**src/rtl/state_sequencer.sv**
```systemverilog
// Multi-cycle CPU state sequencer: fetch, one or two execute states, halt.
// Owns the PC, the instruction register and the branch delay-slot bookkeeping.
//
// state       | meaning
// FETCH_INSTR | read instruction at pc (halt instead if pc is zero)
// EXEC1_INSTR | execute; sample branch outcome, maybe need a second cycle
// EXEC2_INSTR | data access for load/store, stalls on waitrequest
// HALTED      | absorbing until reset; no bus activity
module state_sequencer #(
  parameter logic [31:0] RESET_VECTOR = 32'hBFC00000
) (
  input  logic        clk,
  input  logic        reset_n,
  input  logic        waitrequest,
  input  logic [31:0] readdata,
  input  logic        needs_exec2,
  input  logic        branch_taken,
  input  logic [31:0] branch_target,
  output logic [2:0]  state,
  output logic [31:0] instr,
  output logic [31:0] pc,
  output logic        fetch_read,
  output logic [31:0] fetch_address,
  output logic        active
);

  typedef enum logic [2:0] {
    FETCH_INSTR = 3'd0,
    EXEC1_INSTR = 3'd1,
    EXEC2_INSTR = 3'd2,
    HALTED      = 3'd3
  } state_t;

  state_t      state_q, state_d;
  logic [31:0] pc_q, pc_d;
  logic [31:0] instr_q, instr_d;
  logic [31:0] saved_target_q, saved_target_d;
  logic        delay_pending_q, delay_pending_d;
  logic        active_q, active_d;
  logic        pc_update;

  always_comb begin
    state_d         = state_q;
    pc_d            = pc_q;
    instr_d         = instr_q;
    saved_target_d  = saved_target_q;
    delay_pending_d = delay_pending_q;
    active_d        = active_q;
    pc_update       = 1'b0;

    case (state_q)
      FETCH_INSTR: begin
        if (pc_q == 32'h0) begin
          state_d  = HALTED;
          active_d = 1'b0;
        end else if (!waitrequest) begin
          instr_d = readdata;
          state_d = EXEC1_INSTR;
        end
      end
      EXEC1_INSTR: begin
        // A branch sitting in a delay slot is ignored: the first target wins.
        if (branch_taken && !delay_pending_q) begin
          delay_pending_d = 1'b1;
          saved_target_d  = branch_target;
        end
        if (needs_exec2) begin
          state_d = EXEC2_INSTR;
        end else begin
          state_d   = FETCH_INSTR;
          pc_update = 1'b1;
        end
      end
      EXEC2_INSTR: begin
        if (!waitrequest) begin
          state_d   = FETCH_INSTR;
          pc_update = 1'b1;
        end
      end
      HALTED: begin
        active_d = 1'b0;
      end
      default: begin
        state_d  = HALTED;
        active_d = 1'b0;
      end
    endcase

    // Only reached with delay_pending_q=0 when a new branch is being recorded,
    // so a fresh branch never redirects the update it shares an edge with.
    if (pc_update) begin
      if (delay_pending_q) begin
        pc_d            = saved_target_q;
        delay_pending_d = 1'b0;
      end else begin
        pc_d = pc_q + 32'd4;
      end
    end
  end

  always_ff @(posedge clk or negedge reset_n) begin
    if (!reset_n) begin
      state_q         <= FETCH_INSTR;
      pc_q            <= RESET_VECTOR;
      instr_q         <= 32'h0;
      saved_target_q  <= 32'h0;
      delay_pending_q <= 1'b0;
      active_q        <= 1'b1;
    end else begin
      state_q         <= state_d;
      pc_q            <= pc_d;
      instr_q         <= instr_d;
      saved_target_q  <= saved_target_d;
      delay_pending_q <= delay_pending_d;
      active_q        <= active_d;
    end
  end

  assign state         = state_q;
  assign pc            = pc_q;
  assign instr         = instr_q;
  assign active        = active_q;
  assign fetch_read    = (state_q == FETCH_INSTR) && (pc_q != 32'h0);
  assign fetch_address = pc_q;

endmodule

```
**config.mk**
```make
export PLATFORM = ihp-sg13g2
export DESIGN_NAME = state_sequencer
export DESIGN_NICKNAME = d
export VERILOG_FILES = /design/src/rtl/state_sequencer.sv
export SDC_FILE = /design/constraint.sdc
export NUM_CORES = 1
export LEC_CHECK = 0
export BUFFER_PORTS_ARGS = -buffer_cell sg13g2_buf_2
export CORE_ASPECT_RATIO = 0.7
export CORE_UTILIZATION = 54
export CTS_BUF_LIST = sg13g2_buf_4
export DETAILED_ROUTE_END_ITERATION = 8
export PLACE_DENSITY = 0.84
export SLEW_MARGIN = 10
export SYNTH_ARGS = -nofsm -noshare
export SYNTH_HDL_FRONTEND = slang
export SYNTH_SLANG_ARGS = --single-unit
```
**constraint.sdc**
```tcl
create_clock -name clk -period 1.6 [get_ports clk]
set_clock_uncertainty 0.15 [all_clocks]
set_input_delay 0.08 -clock clk [delete_from_list [all_inputs] [get_ports clk]]
set_output_delay 0.08 -clock clk [all_outputs]
set_load 0.1 [all_outputs]
```
# Word level (Yosys, flattened, before mapping)
# Cells that the tools add are included.
# word_totals
out_inout_bits	101
inputBits	69
register_bits	101
wordCells	43
# classes
reduce_logical	11
n_mux	15
n_bitwise	4
add_sub_neg	1
n_eq_ne	6
# op_table
op	n
$add A32 B3 Y32 const B	1
$logic_not A32 Y1	1
$mux W32	1
$reduce_bool A32 Y1	1
$pmux W3 S4	1
$mux W3	3
$mux W1	7
$eq A3 B2 Y1 const B	2
$reduce_and A3 Y1	2
$ne A2 B2 Y1 const B	2
$not A1 Y1	4
$pmux W1 S2	2
$reduce_and A2 Y1	2
$eq A3 B1 Y1 const B	1
$logic_not A3 Y1	1
$ne A3 B3 Y1 const B	1
$logic_and A1 B1 Y1	2
$mux W2	1
$reduce_or A2 Y1	1
$logic_not A1 Y1	1

# Longest topological paths before layout
# Gate-level depths: netlist of the first run.
# logic_depth
word_depth	6
ltp_mapped	8

# Worst setup path before layout of the first run
# Ideal clock, no wire load.
# synth_path
kind	register to register
from	register pc_q[14] (netlist: fetch_address[14])
to	register state_q[1] (netlist: state[1])
path_stages_with_launch	7
t_arrival_ns	1.621
path_slack_ns	-0.322
period_less_slack_ns	1.922
cell_sequence	dfrbpq_1 -> buf_4 -> nor4_2 -> nand4_1 -> nor4_2 -> nor2_1 -> nor2_1
# synth_via
elab_chain_cells	3
# synth_rtl
item	line_no	source
start: declaration	35	logic [31:0] pc_q, pc_d;
start signal: assignment	111	pc_q <= pc_d;
$logic_not A32 Y1 *	53	if (pc_q == 32'h0) begin
$mux W3 or $ne A3 B3 Y1 (tied branches)	--	
$pmux W3 S4 or $reduce_and A3 Y1 (tied branches)	--	
end signal: assignment	110	state_q <= state_d;
end: declaration	34	state_t state_q, state_d;
# Every way passes the cells marked *; elsewhere a longest branch is shown, timed or not.
# A chain may end at the register's enable or synchronous reset.

# Worst setup path in the final report of the first run
# layout_path
from	register pc_q[23] (netlist: fetch_address[23])
to	output port fetch_read
# layout_via
elab_chain_cells	2
# layout_rtl
item	line_no	source
$reduce_bool A32 Y1	123	assign fetch_read = (state_q == FETCH_INSTR) && (pc_q != 32'h0);
$logic_and A1 B1 Y1	123	
end: declaration	22	output logic fetch_read,
# No other way between the ends.

==> results of run 1 <==
## sequential cells by signal (all words and copies together), names as in the netlist
name	flops
fetch_address	32
instr	32
saved_target_q	32
state	2
active	1
delay_pending_q	1
## critical path: cells and delay by family (launching register included)
family / cells / cell delay, ns
flip-flops: 1 / 0.22
buffers and inverters: 2 / 0.25
AND/OR/NAND/NOR: 4 / 0.61
## layout make-up
type | instances | area [um^2]
flip-flops and latches | 100 | 4950
fillers | 672 | 4180
multi-input cells | 301 | 3570
repair buffers | 318 | 3300
clock buffers | 17 | 247
inverters | 22 | 123
clock inverters | 15 | 81.6
tie cells | 1 | 7.26
## final timing paths
| kind | start | endpoint | slack, ns | cells after the start |
|---|---|---|---|---|
| setup / recovery | fetch_address[23] | fetch_read | -0.0009 | 6 |
| hold / removal | branch_taken | saved_target_q[30] | 0.06 | 5 |
| setup reg to reg | fetch_address[23] | instr[18] | 0.04 | 7 |
| hold reg to reg | instr[17] | instr[17] | 0.17 | 1 |
| max in group asynchronous | reset_n | saved_target_q[11] | 0.57 | 4 |
| min in group asynchronous | reset_n | instr[7] | 0.23 | 2 |
## cells by family after synthesis
| kind of cell | count (synthesis) | share of synthesized area, % |
|---|---|---|
| AND/OR/NAND/NOR | 160 | 17.2 |
| flip-flops | 100 | 53.1 |
| other | 1 | 0.0787 |
| multiplexers | 69 | 13.6 |
| buffers and inverters | 93 | 8.44 |
| AO/OA/AOI/OAI | 72 | 7.59 |
## cell usage in the layout, fill, tap and decap left out, types with 2 or more instances in the layout
cell type      Yosys  final
buf_2              5    176
dfrbpq_1         100     71
buf_1             58     70
mux2_1            67     67
dlygate4sd3_1      0     66
o21ai_1           38     38
inv_1             22     35
nand2_1           30     29
dfrbpq_2           0     29
nand3_1           23     23
nor2_1            23     22
buf_4              2     20
nand4_1           17     17
a21oi_1           14     14
a22oi_1           14     14
nor3_1            10     10
nor4_1            12     10
and2_1            10     10
nor4_2             6      8
or4_1              6      6
a21o_1             6      6
nand3b_1           6      6
nor2b_1            4      4
and3_1             3      3
buf_8              5      3
inv_2              0      2
or2_1              2      2
nor3_2             2      2
nand2b_1           2      2
and4_1             3      2
mux2_2             2      2
## metrics by stage
step | setup slack, ns | cell area (um^2) | cells | power (mW)
final | -0.000869 | 12300 | 774 | 5.00
after CTS | -0.00674 | 12200 | 770 | 5.01
after global placement | 0.0249 | 10700 | 667 | 3.94
after floorplan | 0.00379 | 9270 | 495 | 3.77
after detailed placement | -0.0113 | 10700 | 667 | 3.95
after global routing | -0.127 | 12300 | 774 | 5.15
## per-layer routing
layer / vias to the layer above / part of all wire (%) / global-route usage (%) / wire length [um]
Metal5: - / 0.12 / 0 / 27
Metal4: 2 / 3.7 / 0.254 / 864
Metal3: 180 / 44 / 17.9 / 10200
Metal2: 2238 / 52 / 27.2 / 12000
Metal1: 2343 / - / - / -
## timing repair
| item | 4_1_cts | 5_1_grt |
|---|---|---|
| pin swaps | 4 | 5 |
| setup endpoints to repair | 9 | 41 |
| hold endpoints to repair | 67 | 0 |
| hold buffers | 66 | 0 |
| gates resized for setup | 9 | 6 |
| setup buffers | 5 | 5 |
## power groups by stage
stage          combinational (mW)  clock (mW)  sequential (mW)
3_5_place_dp                0.478           0             3.47
3_3_place_gp                0.467           0             3.47
6_report                    0.583       0.984             3.43
5_1_grt                     0.613        1.10             3.44
4_1_cts                     0.579       0.998             3.43
2_1_floorplan               0.139           0             3.64
==> summary.txt, run 1 <==
Floorplan
  • Num ports: between 150 and 200
  • Initial Util: ~56%
  • N_taps: 0
  • Die height: approximately 140 um
  • Die outline width: between 150 and 200 um
  • Core ar.: 0.0165 mm^2
  • Die area: 0.0276 mm^2
  • Rows: 28

Critical path
  • Class of the most critical setup path: flop to output port
  • Crit path arrival time: ~1.4 ns
  • Crit path cell chain: nand4_1 > or4_1 > nor4_2 > buf_2 > nor2_2 > buf_8
  • Critical path startpoint category: flop
  • CP endpoint kind: output port
  • Slowest library cell on the worst path: dfrbpq_2
  • Critical path data required time: 1.37 ns
  • Crit path max fanout: 5
  • Worst stage delay on the critical path: about 0.22 ns

Yosys
  • Seq/Total Area, Yosys: 53.1%
  • Mean Syn Cell Area: around 19 um^2
  • Post-synth cell types: 31
  • Ys flop type: dfrbpq_1
  • Area share of the leading cell type in the synthesized netlist: a little over half
  • Synthesized cell area: 0.00922 mm^2
  • Synth Warn #: 1
  • Synth cell count leaders: dfrbpq_1, mux2_1, buf_1
  • Post-Syn Nets: 564
  • Number of synthesized register bits: 100
  • Top-count cell post-synth: dfrbpq_1
  • Syn Inst Count: between 400 and 500
  • Area leader, netlist: dfrbpq_1
  • Synth top area cells: dfrbpq_1, mux2_1, buf_1, o21ai_1, nand2_1

Detailed routing
  • Drt drc: 0
  • DR WL/cell: 29.8 um
  • Vias post-DR: roughly 4800
  • DR iter-0 viols: approximately 340
  • DR vias/cell: ~6.2
  • Initial DRT Pass Iterations: 4
  • Routed Antenna Nets: 0
  • Final wirelength: between 20 and 25 mm

Global routing
  • Vias in the first global route: just under 5000
  • Initial antenna violation count: 0
  • Congestion Overflow GR: 0
  • Largest net degree at the start of global routing: 17
  • Global-route wire length before repair: 35.5 mm
  • GRT Overall Usage: between 10% and 20%

Clocking
  • Clock Sinks: 100
  • Worst-skew pair later-pin latency: 0.30 ns
  • CTS H-tree lvls: 4
  • Clk slew on worst S/H paths: roughly 0.060 ns
  • CTS Buf Count: 17
  • Max Buffers Root-to-Sink: 2
  • Root buffer cell: buf_4
  • CTS tree: built

Layout
  • Area growth from synthesis to layout: 33.1%
  • Final nets: just over 800
  • Share of layout cells above drive strength 1: 31.7%
  • Ant. Diodes: 0
  • Final core occ: between 70% and 80%

Power
  • Clock Power Share: around a fifth
  • Leakage: roughly 360 nW
  • PwrDens: just over 400 mW/mm^2
  • Sw Share: 19.2%
  • Comb power frac: a little under an eighth
  • Peak VDD IR: roughly 7.7 mV
  • Flop pwr share: between 60% and 70%
  • Sw power: 962 uW
  • Int Power: 4.04 mW

Status
  • Failing checks: fanout limit, setup timing
  • Status: finished with violations

Hold path
  • Hold Path Class: input port to flop

Timing
  • RSZ-0062 raised after global routing: yes
  • Final setup fails: 1
  • Setup slack after layout: -0.000869 ns
  • Post-Route Setup TNS: -0.000869 ns
  • Relative slew slack: ~83%
  • Minimum clock period: 1.60 ns
  • Hold WS: roughly 0.063 ns
  • Worst Max-Slew Pin Slew: about 0.44 ns
  • Final Hold Fails: 0
  • Fmax achieved: 625 MHz
  • Max-fanout violation count: 1
  • Final slew viol count: 0
  • Tcrit/Tclk final: 100%

Place
  • Final Wtd Congestion: ~0.55
  • Hpwl dp: around 18 mm
  • Port Buf Inserts: between 150 and 200

Flow run
  • Max cap viols: 0
No activity file was read; power rests on OpenSTA's default activity.
==> run 2, diff against run 1 <==
==> constraint.sdc (replaced) <==
create_clock -name clk -period 1.6 [get_ports clk]
set_clock_uncertainty 0.15 [all_clocks]
set_input_delay 0.16 -clock clk [delete_from_list [all_inputs] [get_ports clk]]
set_output_delay 0.16 -clock clk [all_outputs]
set_load 0.1 [all_outputs]
==> summary.txt, run 2 (synthesis results as in run 1) <==
Detailed routing
  • DR WL/cell: 28.7 um
  • Vias post-DR: ~4700
  • Routed Antenna Nets: 0
  • Initial DRT Pass Iterations: 4
  • Final wirelength: roughly 22 mm
  • Routed Metal2 length: 11.8 mm
  • WL Metal3: between 10 and 15 mm
  • Metal4 wire length: just under 700 um
  • DR vias/cell: slightly below 6
  • Drt drc: 0
  • DR iter-0 viols: between 300 and 400

Layout
  • Share of layout cells above drive strength 1: between 30% and 40%
  • Final nets: 841
  • Post-route cell area: about 0.012 mm^2
  • Commonest non-fill, non-tap cell in the layout: buf_2
  • Fillers: 684
  • Area growth from synthesis to layout: 34.2%
  • Commonest cells after routing, fill and taps aside: buf_2, buf_1, dfrbpq_1, mux2_1, dlygate4sd3_1
  • Ant. Diodes: 0
  • Non-filler cells, final: 785

Clocking
  • Worst-skew pair later-pin latency: 0.29 ns
  • CTS H-tree lvls: 4
  • Root buffer cell: buf_4
  • Clock Sinks: 100
  • Max Buffers Root-to-Sink: 2
  • CTS tree: built
  • Clk slew on worst S/H paths: roughly 0.050 ns
  • CTS Buf Count: 17

Place
  • Post-DP Area: 0.0107 mm^2
  • Final Wtd Congestion: 0.543
  • Hpwl dp: 17.1 mm
  • Placed cell count: 668
  • Port Buf Inserts: approximately 170

Critical path
  • Critical path data required time: ~1.3 ns
  • Crit path arrival time: ~1.3 ns
  • CP endpoint kind: output port
  • Critical path startpoint category: flop
  • Class of the most critical setup path: flop to output port
  • Reg2Reg Depth: 8
  • RR Startpoint: fetch_address[9]
  • Crit path max fanout: 5
  • CP startpoint: fetch_address[24]

Power
  • Leakage: between 300 and 400 nW
  • Peak VDD IR: around 4.8 mV
  • PwrDens: 402 mW/mm^2

Global routing
  • Largest net degree at the start of global routing: 17
  • Vias in the first global route: about 4800
  • Initial antenna violation count: 0
  • GRT Overall Usage: around a tenth
  • Global-route wire length before repair: between 30 and 40 mm
  • Congestion Overflow GR: 0

Timing
  • Final Hold Fails: 0
  • Post-Route Setup TNS: -0.0239 ns
  • Worst Max-Slew Pin Slew: just over 0.4 ns
  • Relative slew slack: 83.8%
  • Setup slack after layout: -0.0239 ns
  • Minimum clock period: ~1.6 ns
  • Max-fanout violation count: 1
  • Fmax achieved: between 600 and 700 MHz
  • RSZ-0062 raised after global routing: yes
  • Final slew viol count: 0
  • Final setup fails: 1
  • Tcrit/Tclk final: 101%

Hold path
  • Hold Path Class: input port to asynchronous set/reset pin

Floorplan
  • Core ar.: around 0.016 mm^2
  • N_taps: 0
  • Num ports: 170
  • Initial Util: 56.0%
  • Die height: about 140 um
  • Die outline width: around 190 um
  • Die area: approximately 0.028 mm^2
  • Rows: 28

Flow run
  • Max cap viols: 0

Status
  • Failing checks: fanout limit, setup timing
  • Status: finished with violations
-- run 2: repair_timing --
item                       in CTS  in global routing
hold buffers                   65                  0
resized for setup              10                  6
setup buffers                  10                 11
setup endpoints to repair      12                 41
pin swaps                       4                  7
hold endpoints to repair       65                  0
-- run 2: layer usage --
layer   track usage [%]  vias to the layer above  share of wire, %
Metal1                -                     2365                 -
Metal3             17.1                      127                45
Metal4            0.302                        0               3.1
Metal2             25.9                     2168                52
Metal5                0                        -                 0
-- run 2: report_power, final --
group	internal (mW)	switching, mW
clock network	0.417	0.549
logic	0.230	0.356
registers	3.39	0.0379
-- run 2: final timing paths --
path                                      end  slack, ns
max in group asynchronous  saved_target_q[14]       0.89
min reg2reg                            active       0.17
min                                 instr[25]       0.08
max reg2reg                 fetch_address[31]       0.07
max                                fetch_read      -0.02
min in group clk            saved_target_q[1]       0.16
-- run 2: worst max-delay path, stage by stage (launching register included) --
cell and delay (ns):
dfrbpq_2 0.22, nand4_1 0.11, or4_1 0.19, nor4_2 0.21
buf_2 0.14, nor2_2 0.05, buf_8 0.11
-- run 2: area by class of cell --
type / count / area [um^2] / share of cell area [%]
clock buffer: 17 / 247 / 1.99
clock inverter: 15 / 81.6 / 0.660
inverter: 22 / 123 / 0.997
multi-input combinational: 301 / 3570 / 28.8
sequential: 100 / 4950 / 40.0
tie: 1 / 7.26 / 0.0586
timing repair buffer: 329 / 3400 / 27.4
-- run 2: metrics by stage --
step / util (%) / setup WS, ns / power (mW) / hold slack (ns)
detailed placement: 65.3 / 0.00209 / 3.95 / 0.146
floorplan: - / 0.00379 / 3.77 / 0.107
CTS: 74.4 / -0.0503 / 5.01 / 0.0622
finish: 75.2 / -0.0239 / 4.98 / 0.0817
global placement: 65.3 / 0.0443 / 3.94 / 0.138
global route: 75.2 / -0.117 / 5.14 / 0.0682
